File: config.mk
export PLATFORM = ihp-sg13g2
export DESIGN_NAME = vga_write_buffer
export DESIGN_NICKNAME = d
export VERILOG_FILES = /design/src/rtl/vga_write_buffer.sv
export SDC_FILE = /design/constraint.sdc
export NUM_CORES = 1
export LEC_CHECK = 0
export BUFFER_PORTS_ARGS = -buffer_cell sg13g2_buf_2
export CORE_MARGIN = 20
export CORE_UTILIZATION = 55
export DETAILED_ROUTE_END_ITERATION = 7
export PLACE_DENSITY = 0.85
export SLEW_MARGIN = 20
export SYNTH_ARGS = -nofsm -noshare
export SYNTH_HDL_FRONTEND = slang
export SYNTH_SLANG_ARGS = --single-unit
File: constraint.sdc
create_clock -name clk -period 1.75 [get_ports clk]
set_clock_uncertainty 0.15 [all_clocks]
set_input_delay 0.0875 -clock clk [delete_from_list [all_inputs] [get_ports clk]]
set_output_delay 0.0875 -clock clk [all_outputs]
set_load 0.1 [all_outputs]
File: src/rtl/vga_write_buffer.sv
// vga_write_buffer
//   Posted-write FIFO between the accelerator's VGA Avalon master (s_*) and
//   the pixel-buffer fabric port (m_*). Writes are queued one per cycle and
//   retired at the fabric's pace. A read first drains every queued write and
//   then passes through to the fabric.
// Ports:
//   clk, reset (async, active high)
//   s_address/s_read/s_write/s_writedata -> s_waitrequest/s_readdata : upstream
//   m_address/m_read/m_write/m_writedata <- m_waitrequest/m_readdata : fabric
//   idle  : FIFO empty and no read in progress (frame committed)
//   level : entry count, 0..DEPTH
module vga_write_buffer #(
  parameter int DEPTH  = 16,
  parameter int ADDR_W = 32,
  parameter int DATA_W = 16
) (
  input  logic                    clk,
  input  logic                    reset,
  input  logic [ADDR_W-1:0]       s_address,
  input  logic                    s_read,
  input  logic                    s_write,
  input  logic [DATA_W-1:0]       s_writedata,
  output logic                    s_waitrequest,
  output logic [DATA_W-1:0]       s_readdata,
  output logic [ADDR_W-1:0]       m_address,
  output logic                    m_read,
  output logic                    m_write,
  output logic [DATA_W-1:0]       m_writedata,
  input  logic                    m_waitrequest,
  input  logic [DATA_W-1:0]       m_readdata,
  output logic                    idle,
  output logic [$clog2(DEPTH):0]  level
);
  localparam int PW = $clog2(DEPTH);

  typedef enum logic [1:0] {IDLE, DRAIN, READ} state_t;

  state_t            state, state_nxt;
  logic [ADDR_W-1:0] addr_mem [DEPTH];
  logic [DATA_W-1:0] data_mem [DEPTH];
  logic [PW:0]       wr_ptr, rd_ptr, wr_nxt, rd_nxt;
  logic              empty, full, push, pop;
  logic [PW-1:0]     head;

  assign head  = rd_ptr[PW-1:0];
  assign empty = (wr_ptr == rd_ptr);
  assign full  = (wr_ptr[PW-1:0] == rd_ptr[PW-1:0]) && (wr_ptr[PW] != rd_ptr[PW]);
  assign level = wr_ptr - rd_ptr;
  assign idle  = empty && (state == IDLE);

  // Upstream stall. A write colliding with a read is a protocol error: the
  // read wins and the write is never pushed. The full check ignores writes
  // that coincide with a read so a full FIFO can never block the read path
  // (READ issues no pops, so that would deadlock).
  always_comb begin
    s_waitrequest = 1'b0;
    if (reset)
      s_waitrequest = 1'b1;
    else if (s_write && !s_read && full)
      s_waitrequest = 1'b1;
    else if (state == READ)
      s_waitrequest = m_waitrequest;
    else if (s_read)
      s_waitrequest = 1'b1;
  end

  assign push   = s_write && !s_read && !s_waitrequest;
  assign pop    = m_write && !m_waitrequest;
  assign wr_nxt = wr_ptr + (PW+1)'(push);
  assign rd_nxt = rd_ptr + (PW+1)'(pop);

  // Fabric side: head entry while writes may retire, pass-through in READ,
  // zeros otherwise.
  always_comb begin
    m_read      = (state == READ);
    m_write     = !empty && (state != READ);
    m_address   = '0;
    m_writedata = '0;
    s_readdata  = '0;
    if (m_read) begin
      m_address  = s_address;
      s_readdata = m_readdata;
    end else if (m_write) begin
      m_address   = addr_mem[head];
      m_writedata = data_mem[head];
    end
  end

  always_comb begin
    state_nxt = state;
    case (state)
      IDLE:  if (s_read) state_nxt = empty ? READ : DRAIN;
      // Leave once the FIFO will be empty after this edge.
      DRAIN: if (rd_nxt == wr_nxt) state_nxt = READ;
      READ:  if (!m_waitrequest) state_nxt = IDLE;
      default: state_nxt = IDLE;
    endcase
  end

  always_ff @(posedge clk or posedge reset) begin
    if (reset) begin
      state  <= IDLE;
      wr_ptr <= '0;
      rd_ptr <= '0;
    end else begin
      state  <= state_nxt;
      wr_ptr <= wr_nxt;
      rd_ptr <= rd_nxt;
    end
  end

  // Storage needs no reset: entries are only visible between the pointers.
  always_ff @(posedge clk) begin
    if (push) begin
      addr_mem[wr_ptr[PW-1:0]] <= s_address;
      data_mem[wr_ptr[PW-1:0]] <= s_writedata;
    end
  end

endmodule

[After elaboration in Yosys (flattened, before gate mapping)]
Memory sizes are Yosys's and may differ from the RTL's.
Cells that the tools add are included.
W data, S select, Z words.
Cells by class
  shift operators: 0
  add/subtract/negate cells: 3
  multipliers: 0
  bitwise gates (word level): 0
  multiplexer cells: 16
  eq/ne operators: 10
  reductions and logical operators: 13
  div/mod/pow operators: 0
  magnitude comparators: 0
Operator list (number)
  $mux W32: 2
  $mux W16: 3
  $add A5 B1 Y5: 2
  $eq A5 B5 Y1: 2
  $mux W2: 4
  $ne A2 B2 Y1 const B: 4
  $logic_and A1 B1 Y1: 7
  $mux W1: 6
  $pmux W2 S3: 1
  $sub A5 B5 Y5: 1
  $eq A4 B4 Y1: 1
  $logic_not A1 Y1: 4
  $reduce_and A3 Y1: 1
  $eq A2 B1 Y1 const B: 1
  $eq A2 B2 Y1 const B: 1
  $logic_not A2 Y1: 1
  $ne A1 B1 Y1: 1
Storage, ports and cells
  memories kept: 2
  register bits: 12
  output and inout bits: 73
  latch bits: 0
  word-level logic and storage cells: 47
  memory bits (read-only): 0
  input bits: 69
  bits in writable memories: 768
Memory list
  addr_mem: depth 16, width 32, rd ports 1, clocked after memory_dff 0, wr ports 1, RTL line 39  | logic [ADDR_W-1:0] addr_mem [DEPTH];
  data_mem: depth 16, width 16, rd ports 1, clocked after memory_dff 0, wr ports 1, RTL line 40  | logic [DATA_W-1:0] data_mem [DEPTH];

[Longest topological paths before layout]
Gate-level depths: netlist (run 1).
  word-level depth: 11
  depth in mapped cells: 13
  mapped depth without buffers: 9

[Worst setup path before layout (run 1)]
No wires, ideal clock.
  path kind: flip-flop to output port
  start: register rd_ptr[0]
  end: output port idle
  arrival time: 2180 ps
  cell stages (with the launch flop): 6
  setup slack: -667 ps
  data required time: 1512 ps
  buffers on the path: 1
  path through: dfrbpq_1 -> buf_4 -> xor2_1 -> nor4_2 -> nand2_2 -> nor3_1
Between the ends
  longest elaborated chain between the ends: 2
RTL lines
  from (decl): RTL line 41  | logic [PW:0] wr_ptr, rd_ptr, wr_nxt, rd_nxt;
  from (signal assigned): RTL line 108  | rd_ptr <= rd_nxt;
  $eq A5 B5 Y1: RTL line 46  | assign empty = (wr_ptr == rd_ptr);
  $logic_and A1 B1 Y1: RTL line 49  | assign idle = empty && (state == IDLE);
  to (decl): RTL line 31  | output logic idle,
Every way passes these cells.

[Worst setup path in the final report (run 1)]
  start: register rd_ptr[1]
  end: register state[1]
Between the ends
  elaborated cells between the ends (all ways): 19
  classes of those cells: add/sub: 2; eq/ne: 4; mux: 5; reduce/logical: 8
RTL lines
  $eq A5 B5 Y1: RTL line 46
  $logic_not A1 Y1: RTL line 76  | m_write = !empty && (state != READ);
  $logic_and A1 B1 Y1: RTL line 76
  $logic_and A1 B1 Y1: RTL line 68  | assign pop = m_write && !m_waitrequest;
  $add A5 B1 Y5: RTL line 70  | assign rd_nxt = rd_ptr + (PW+1)'(pop);
  named net rd_nxt[0]: RTL line 41
  $eq A5 B5 Y1: RTL line 94  | DRAIN: if (rd_nxt == wr_nxt) state_nxt = READ;
  $ne A2 B2 Y1 (no line)
  $reduce_and A3 Y1 (no line)
  to (signal assigned): RTL line 106  | state <= state_nxt;
  to (decl): RTL line 38  | state_t state, state_nxt;
The timed path passes the listed nets, and every way through them passes these cells. The select of a mux whose other input is x is not followed.
A chain may end at the register's enable or synchronous reset.

==> metrics.cfg, run 1 <==
[timing]
finalCritPeriodShare_pct = 122
max-slew-margin-rel_pct = 85.2
drv_fanout = 1
min_period_ns = 2.13
layout_setup_ws_ns = -0.380
tightestPinTransition_ns = 0.372
timing.fmax_mhz = 469
setup_viol = 824
final-max-slew-violation-count = 0
hold_violations = 0
fin_hold_ws_ns = 0.155
rsz0062_at_grt = yes

[cts]
cts_buffer_depth = 3
clk_latency_ns = 0.36
cts_root_buf = buf_16
cts.clk_slew.worst_paths_ns = 0.03
h-tree-depth = 4
clock-sinks = 780
numCtsBuffers = 115
cts_tree = built

[worst_setup_path]
cp_cell_sequence = xor2_1 > buf_1 > buf_2 > or4_1 > buf_8 > buf_16 > o21ai_1 > xnor2_1 > xnor2_1 > nand4_1 > a22oi_1
worstPathRequired_ns = 1.82
start_kind = register
rr_startpoint = rd_ptr[1]
crit_slowest_cell = or4_1
path_max_fanout = 7
cpPeakStageDelay_ns = 0.25
r2r_setup_slack_ns = -0.38
arrival_ns = 2.20
path_common_cell = xnor2_1
end_kind = register
critical_path_class = register to register
r2r_end = state[1]
r2r.worst_path.cells = 11

[logic_synthesis]
yosys_register_bits = 780
yosys_warnings = 1
ys.flop_type = dfrbpq_1
yosysSeqAreaShare_pct = 56.1
syn_avg_cell_area_um2 = 28.9
syn_area_um2 = 68100
syn_inst = 2357
synth_cell_types = 39

[die]
n_tap_cell = 0
io_pins = 142
die_width_um = 392
die_area_um2 = 154000
die_h_um = 392
std_cell_rows = 92
coreArea_um2 = 122000
start_util_pct = 55.8

[layout]
layout_commonest_cell = mux2_1
syn_to_final_growth_pct = 35.4
finish.utilization_pct = 75.5
layout-drive-gt1-share_pct = 20.2
final_cell_mix = mux2_1, dfrbpq_1, tiehi
num_antenna_cells = 0
finalNonFillerCells = 3716
final_nets = 3772

[global_routing]
grt-ovfl-total = 0
first_global_vias = 25611
grt_max_degree = 17
grt_pass1_wl_um = 222000
antenna_found_initial = 1
grt_usage_pct = 12.6

[hold_path]
min-delay-start = s_writedata[2]
hold_path.class = input port to register
hold_depth = 3
min_to = data_mem[15][2]

[drt]
post_drt_via_cell_ratio = 7.38
drc_errors = 0
ant_nets = 0
routedWlPerCell_um = 49.3
dr.pass1.iters = 5
dr_total_vias = 27416
drtIter0Drc = 2643
wl_um = 183000

[placed_design]
io_buffers = 141
dp.cells = 3402
place_congestion = 0.494
dp_hpwl_um = 95000

[power]
power.density_nw_per_um2 = 851
power_leakage_uw = 2.99
ir_drop_mv = 20.8

[status]
violations = max-fanout violations, negative setup slack
status = finished with violations

[run]
max_cap_viol_count = 0

[kinds of logic after synthesis]
| group | Yosys count | synth area share [%] |
|---|---|---|
| AOI/OAI and AO/OA | 80 | 1.19 |
| xor gates and xnor gates | 23 | 0.490 |
| buffers and inverters | 323 | 6.80 |
| DFF | 780 | 56.1 |
| muxes | 1009 | 33.5 |
| other | 1 | 0.0107 |
| and+or+nand+nor | 141 | 1.90 |
[metrics by stage]
step / setup slack [ns] / power [uW] / cell area, um^2 / setup TNS [ns]
6_report: -0.380 / 78500 / 92200 / -153.30
4_1_cts: -0.270 / 75100 / 88200 / -34.88
3_5_place_dp: -0.0772 / 56600 / 78600 / -4.82
2_1_floorplan: -0.567 / 48500 / 75000 / -372.64
3_3_place_gp: -0.0507 / 56000 / 78600 / -0.170
5_1_grt: -0.503 / 80100 / 92200 / -230.66
[flip-flops by register name (all words and copies together), names as in the netlist]
register  count
wr_ptr        5
state         2
rd_ptr        5
data_mem    256
addr_mem    512
[worst max-delay path, delay by kind of cell, from the launching register on]
family	cells	cell delay [ns]
AO/OA/AOI/OAI	2	0.32
AND/OR/NAND/NOR	2	0.46
buffers and inverters	4	0.39
flip-flops	1	0.20
XOR/XNOR	3	0.46
[synth_stat cells, types with 2 or more instances]
cell | number | area share, %
mux2_1 | 782 | 21
dfrbpq_1 | 780 | 56
mux4_1 | 227 | 13
buf_1 | 159 | 1.7
buf_8 | 43 | 1.5
buf_16 | 38 | 2.5
inv_1 | 37 | 0.30
nand2_1 | 36 | 0.38
a22oi_1 | 34 | 0.54
a21oi_1 | 29 | 0.39
and2_1 | 26 | 0.35
buf_4 | 24 | 0.51
nor2_1 | 24 | 0.26
buf_2 | 19 | 0.25
xnor2_1 | 14 | 0.30
o21ai_1 | 12 | 0.16
xor2_1 | 9 | 0.19
nand2b_1 | 7 | 0.093
nor2_2 | 7 | 0.11
nand2_2 | 5 | 0.080
nand3_1 | 5 | 0.067
nor2b_1 | 5 | 0.067
nand2b_2 | 4 | 0.085
nor3_1 | 4 | 0.053
nor4_1 | 4 | 0.064
a221oi_1 | 3 | 0.064
inv_2 | 3 | 0.032
or4_1 | 3 | 0.064
and4_1 | 2 | 0.043
nor2b_2 | 2 | 0.037
or3_1 | 2 | 0.037
[per-layer routing]
layer	wire length [um]	GRT usage (%)
Metal4	18000	0.778
Metal2	97600	33.2
Metal3	67600	18.0
Metal5	148	0
[how the worst max path moves through the flow]
stage / startpoint / end
after floorplan: rd_ptr[0] / addr_mem[13][11]
after global placement: rd_ptr[2] / m_address[4]
final: rd_ptr[1] / state[1]
after global routing: wr_ptr[1] / level[4]
after detailed placement: state[0] / addr_mem[0][24]
after CTS: rd_ptr[0] / m_address[17]
[cell type report]
cell class                      instances  area, um^2
Clock buffer                          129        5850
Clock inverter                          1        10.9
Fill cell                            3695       30000
Inverter                               40         415
Multi-Input combinational cell       1253       25500
Sequential cell                       780       38200
Tie cell                              768        5570
Timing Repair Buffer                  745       16600
[report_power, final]
| group | internal, uW | switching, uW |
|---|---|---|
| clock network | 10700 | 5810 |
| logic | 16500 | 12300 |
| registers | 30900 | 2380 |
[repair_timing]
| action | CTS | global route |
|---|---|---|
| hold endpoints to repair | 556 | 0 |
| resized for setup | 300 | 267 |
| endpoints found under the setup margin | 393 | 837 |
| hold buffers | 51 | 0 |
| setup buffers | 47 | 108 |
| pin swaps | 62 | 61 |
Note: power is estimated with default switching activity, not from simulation.
==> run 2, diff against run 1 <==
CELL_PAD_IN_SITES_DETAIL_PLACEMENT = 0   (was not set)
CELL_PAD_IN_SITES_GLOBAL_PLACEMENT = 1   (was not set)
CORE_UTILIZATION = 49   (was 55)
GPL_ROUTABILITY_DRIVEN = 1   (was not set)
PLACE_DENSITY = 0.86   (was 0.85)
clock period = 1.9 ns   (was 1.75 ns; I/O delays follow)
==> run 2 against run 1 <==
Net effect: the flow still finishes with violations (max-fanout violations, negative setup slack); power decreased by 12%; critical path depth down 2; largest power group unchanged; combinational power down 15%; first-iteration DRC count is 59% lower; clock-buffer cell count is the same; utilization down 9.8 points; cell count decreased by 1.2%; global-route usage shrank 2.8 points.
==> metrics.cfg, run 2 (synthesized netlist as in run 1, its figures left out) <==
[hold_path]
min_to = wr_ptr[4]
min-delay-start = s_write
hold_depth = 5  ; +2
hold_path.class = input port to register

[global_routing]
grt_usage_pct = 9.81  ; -2.8 points
first_global_vias = 24570  ; -4.1%
grt_max_degree = 17  ; unchanged
antenna_found_initial = 0  ; -1
grt-ovfl-total = 0  ; unchanged
grt_pass1_wl_um = 195000  ; -12%

[layout]
seqCellArea_um2 = 38200  ; about the same
nFillCells = 5478  ; +48%
final_cell_mix = mux2_1, dfrbpq_1, tiehi
multi_input_area_um2 = 25500  ; -0.20%
layout_commonest_cell = mux2_1
layout-drive-gt1-share_pct = 18.8  ; -1.4 points
syn_to_final_growth_pct = 31.6
final_cell_area_um2 = 89700  ; -2.8%
largest_register_ffs = 512  ; unchanged
finish.utilization_pct = 65.6  ; -9.8 points
num_antenna_cells = 0  ; unchanged
final_nets = 3727  ; -1.2%

[drt]
dr.pass1.iters = 5  ; unchanged
ant_nets = 0  ; unchanged
routedWlPerCell_um = 36.7  ; -26%
drc_errors = 0  ; unchanged
dr_total_vias = 22490  ; -18%
drtIter0Drc = 1090  ; -59%
wl_um = 135000  ; -27%
post_drt_via_cell_ratio = 6.13  ; -17%

[timing]
final-max-slew-violation-count = 0  ; unchanged
finalCritPeriodShare_pct = 107
setup_viol = 172  ; -79%
min_period_ns = 2.03
drv_fanout = 1  ; unchanged
finalSetupTns_ns = -4.61  ; +148.69 ns
tightestPinTransition_ns = 0.347  ; -0.0242 ns
fin_hold_ws_ns = 0.120  ; -0.0352 ns
rsz0062_at_grt = yes
hold_violations = 0  ; unchanged
timing.fmax_mhz = 492
layout_setup_ws_ns = -0.134  ; +0.247 ns
max-slew-margin-rel_pct = 86.1  ; +0.97 points

[worst_setup_path]
start_kind = register
path_max_fanout = 8  ; +1
crit_slowest_cell = mux4_1
path_common_cell = buf_8
end_kind = primary output
r2r.worst_path.cells = 11  ; unchanged
critical_path_class = register to primary output
worstPathRequired_ns = 1.65  ; -0.17 ns
rr_startpoint = rd_ptr[0]
cp_cell_sequence = buf_8 > buf_16 > buf_8 > buf_8 > mux4_1 > mux4_1 > a22oi_1 > inv_4 > buf_16
cpPeakStageDelay_ns = 0.27  ; +0.02 ns
arrival_ns = 1.79  ; -0.41 ns
r2r_setup_slack_ns = -0.07  ; +0.31 ns
r2r_end = data_mem[3][10]

[placed_design]
io_buffers = 141  ; unchanged
place_congestion = 0.489  ; -1.0%
dp_hpwl_um = 94700  ; -0.29%
place_ws_ns = -0.116  ; -0.0389 ns
placed_cell_area_um2 = 77500  ; -1.4%

[die]
die_h_um = 413  ; +5.3%
n_tap_cell = 0  ; unchanged
die_area_um2 = 170000  ; +11%
die_width_um = 413  ; +5.3%
io_pins = 142  ; unchanged
start_util_pct = 49.9  ; -5.9 points
coreArea_um2 = 137000  ; +12%
std_cell_rows = 97  ; +5.4%

[cts]
cts_root_buf = buf_16
cts_buffer_depth = 3  ; unchanged
cts.clk_slew.worst_paths_ns = 0.03  ; about the same
h-tree-depth = 4  ; unchanged
clock-sinks = 780  ; unchanged
cts_tree = built
numCtsBuffers = 115  ; unchanged
clk_latency_ns = 0.37  ; about the same

[power]
power_leakage_uw = 3.88  ; +30%
power.density_nw_per_um2 = 773  ; -9.2%
ir_drop_mv = 16.3  ; -22%

[status]
status = finished with violations
violations = max-fanout violations, negative setup slack

[run]
max_cap_viol_count = 0  ; unchanged

[run 2: changes by cell type in the layout (fill, tap and decap cells not counted), sizes merged]
cell,change
buf,-46
dlygate4sd3,+1
[run 2: cell type report]
type	instances	share of cell area [%]
Tie cell	768	6.22
Timing Repair Buffer	700	15.7
Inverter	40	0.457
Clock inverter	1	0.0121
Sequential cell	780	42.6
Clock buffer	129	6.53
Multi-Input combinational cell	1253	28.4
[run 2: routing by layer]
metal | global-route usage, % | wire length [um]
Metal2 | 24.0 | 74300
Metal3 | 16.0 | 58600
Metal4 | 0.0538 | 1760
Metal5 | 0 | 5
[run 2: metrics by stage]
| stage | std cells | total power (uW) |
|---|---|---|
| 2_1_floorplan | 3124 | 44700 |
| 3_3_place_gp | 3373 | 51300 |
| 3_5_place_dp | 3373 | 51700 |
| 4_1_cts | 3583 | 68200 |
| 5_1_grt | 3671 | 71200 |
| 6_report | 3671 | 69300 |
[run 2: worst max-delay path by stage]
stage	start	slack, ns	end
after floorplan	rd_ptr[0]	-0.42	addr_mem[13][11]
after global placement	rd_ptr[0]	-0.05	m_address[0]
after detailed placement	rd_ptr[2]	-0.12	m_address[0]
after CTS	rd_ptr[2]	-0.17	m_address[0]
after global routing	rd_ptr[0]	-0.32	m_address[1]
final	rd_ptr[2]	-0.13	m_address[1]
[run 2: what timing repair did]
item / in CTS / in global routing
gates resized for setup: 239 / 232
pin swaps: 39 / 55
endpoints found under the hold margin: 583 / 0
setup buffers: 30 / 98
endpoints found under the setup margin: 72 / 600
hold buffers: 52 / 0
[run 2: critical path: cells and delay by family, from the launching register on]
| kind | cells | cell delay (ns) |
|---|---|---|
| flops | 1 | 0.20 |
| buf+inv | 6 | 0.56 |
| mux | 2 | 0.48 |
| compound gates | 1 | 0.18 |
[run 2: power by group]
group          internal, uW  total (uW)  switching, uW
clock network          9840       14800           4980
logic                 14400       24500          10000
registers             28400       30000           1640
==> run 3, diff against run 2 <==
RECOVER_POWER = 100   (was not set)
==> run 3 against run 2 <==
Net effect: the flow still finishes with violations (max-fanout violations, negative setup slack); worst hold slack worse by 0.0010 ns; maximum frequency down 1.1%; cell count unchanged; non-clock buffer count unchanged; sequential cell count unchanged; clock-buffer cell count unchanged; wire length about the same; combinational power about the same; critical path type is now input port to register; largest power group unchanged.
==> metrics.cfg, run 3 (synthesized netlist as in run 1, its figures left out) <==
[worst_setup_path]
r2r.worst_path.cells = 11  ; unchanged
rr_startpoint = rd_ptr[0]
path_max_fanout = 5  ; -3
r2r_setup_slack_ns = -0.15  ; -0.08 ns
path_buf_inv = 6  ; unchanged
cp_cell_sequence = dlygate4sd3_1 > buf_2 > nor2b_1 > nand3_1 > a21oi_1 > nor2b_1 > nand2_1 > buf_1 > nor2_2 > buf_2 > buf_8 > buf_2 > mux2_1
worstSetupStartpoint = s_read
critical_path_class = input port to register
start_kind = input port
cpPeakStageDelay_ns = 0.38  ; +0.11 ns
path_common_cell = buf_2
arrival_ns = 2.13  ; +0.34 ns
worstPathRequired_ns = 1.98  ; +0.33 ns
endpoint = data_mem[4][15]
crit_family = buffers and inverters
crit_slowest_cell = dlygate4sd3_1
end_kind = register
cp.depth = 13  ; +4
r2r_end = data_mem[3][10]

[die]
coreArea_um2 = 137000  ; unchanged
die_width_um = 413  ; unchanged
die_area_um2 = 170000  ; unchanged
die_h_um = 413  ; unchanged
io_pins = 142  ; unchanged
std_cell_rows = 97  ; unchanged
start_util_pct = 49.9  ; unchanged
n_tap_cell = 0  ; unchanged

[placed_design]
dp_hpwl_um = 94700  ; unchanged
io_buffers = 141  ; unchanged
place_congestion = 0.489  ; unchanged
dp.cells = 3373  ; unchanged

[power]
total_power_uw = 69300  ; -0.12%
p_int_uw = 52600  ; -0.10%
power_leakage_uw = 3.88  ; about the same
power.density_nw_per_um2 = 773  ; about the same
p_clk_share_pct = 21.4  ; about the same
p_comb_share_pct = 35.2  ; about the same
switching_power_uw = 16600  ; -0.18%
seqPwrFrac_pct = 43.4  ; about the same
p_sw_share_pct = 24.0  ; about the same
ir_drop_mv = 16.2  ; -0.67%

[layout]
num_antenna_cells = 0  ; unchanged
layout_commonest_cell = mux2_1
final_cell_mix = mux2_1, dfrbpq_1, tiehi
finalNonFillerCells = 3671  ; unchanged
layout-drive-gt1-share_pct = 18.4  ; -0.35 points
syn_to_final_growth_pct = 31.5  ; about the same
largest_register_ffs = 512  ; unchanged
finish.utilization_pct = 65.6  ; about the same
final_nets = 3727  ; unchanged

[timing]
final-max-slew-violation-count = 0  ; unchanged
rsz0062_at_grt = yes
min_period_ns = 2.06  ; +0.0235 ns
max-slew-margin-rel_pct = 86.2  ; about the same
timing.fmax_mhz = 486  ; -1.1%
tightestPinTransition_ns = 0.347  ; -0.000775 ns
setup_viol = 483  ; +180%
hold_violations = 0  ; unchanged
finalSetupTns_ns = -24.00  ; -19.40 ns
drv_fanout = 1  ; unchanged
finalCritPeriodShare_pct = 108  ; +1.2 points
layout_setup_ws_ns = -0.157  ; -0.0235 ns

[global_routing]
grt-ovfl-total = 0  ; unchanged
grt_pass1_wl_um = 195000  ; unchanged
first_global_vias = 24570  ; unchanged
antenna_found_initial = 0  ; unchanged
grt_usage_pct = 9.81  ; unchanged
grt_max_degree = 17  ; unchanged

[drt]
routedWlPerCell_um = 36.7  ; about the same
metal2_length_um = 73900  ; -0.54%
dr.pass1.iters = 5  ; unchanged
wl_metal3_um = 58700  ; +0.11%
wl_um = 135000  ; about the same
dr_total_vias = 22527  ; +0.16%
drtIter0Drc = 1095  ; +0.46%
ant_nets = 0  ; unchanged
drc_errors = 0  ; unchanged
post_drt_via_cell_ratio = 6.14  ; +0.16%
wl_metal4_um = 2000  ; +13%

[run]
max_cap_viol_count = 0  ; unchanged

[cts]
cts_root_buf = buf_16
cts_tree = built
cts_buffer_depth = 3  ; unchanged
numCtsBuffers = 115  ; unchanged
cts.clk_slew.worst_paths_ns = 0.03  ; about the same
clk_latency_ns = 0.37  ; about the same
h-tree-depth = 4  ; unchanged
clock-sinks = 780  ; unchanged

[hold_path]
hold_path.class = input port to register
hold_depth = 5  ; unchanged

[status]
status = finished with violations
violations = max-fanout violations, negative setup slack

==> run 3: changes by cell type in the layout (fill, tap and decap cells not counted), moves of 2 or more <==
cell / before / now
buf_1: 200 / 203
nand2_1: 24 / 27
nor2_2: 20 / 18
nor2_1: 11 / 13
nand2_2: 17 / 14
buf_8: 124 / 122
==> run 3: through the flow <==
stage / hold WS, ns / cell area, um^2 / worst slack [ns]
2_1_floorplan: 0.0531 / 75000 / -0.417
3_3_place_gp: 0.151 / 77500 / -0.0451
3_5_place_dp: 0.156 / 77500 / -0.116
4_1_cts: 0.0553 / 85900 / -0.166
5_1_grt: 0.0135 / 89600 / -0.321
6_report: 0.119 / 89600 / -0.157
==> run 3: worst min-delay path by stage <==
stage | startpoint | to
final | s_write | wr_ptr[4]
after floorplan | m_waitrequest | state[1]
after global routing | s_write | wr_ptr[4]
after detailed placement | s_writedata[14] | data_mem[15][14]
after CTS | s_write | wr_ptr[4]
after global placement | s_writedata[14] | data_mem[15][14]
==> run 3: worst min-delay path: cells and delay by family <==
family / cells / cell delay, ns
AND/OR/NAND/NOR: 3 / 0.31
AO/OA/AOI/OAI: 1 / 0.10
buffers and inverters: 1 / 0.06
==> run 3: area by class of cell <==
class	count	area (um^2)
Clock buffer	129	5850
Sequential cell	780	38200
Multi-Input combinational cell	1253	25400
Tie cell	768	5570
Inverter	40	410
Fill cell	5491	47000
Clock inverter	1	10.9
Timing Repair Buffer	700	14100
==> run 3: what timing repair did <==
item	4_1_cts	5_1_grt
setup buffers	30	98
gates resized for setup	239	232
hold buffers	52	0
pin swaps	39	55
setup endpoints to repair	72	600
endpoints found under the hold margin	583	0
==> run 3: per-layer routing <==
layer	track usage (%)	share of wire [%]	vias up
Metal1	-	-	11360
Metal2	24.0	55	10849
Metal3	16.0	44	314
Metal4	0.0538	1.5	4
Metal5	0	0.043	-
==> run 3: power by group through the flow <==
stage	Clock [uW]	Sequential, uW	Combinational (uW)
detailed placement	0	30200	21500
floorplan	0	29500	15200
global placement	0	30000	21300
finish	14800	30000	24400
global route	15400	30300	25400
CTS	14800	30000	23400
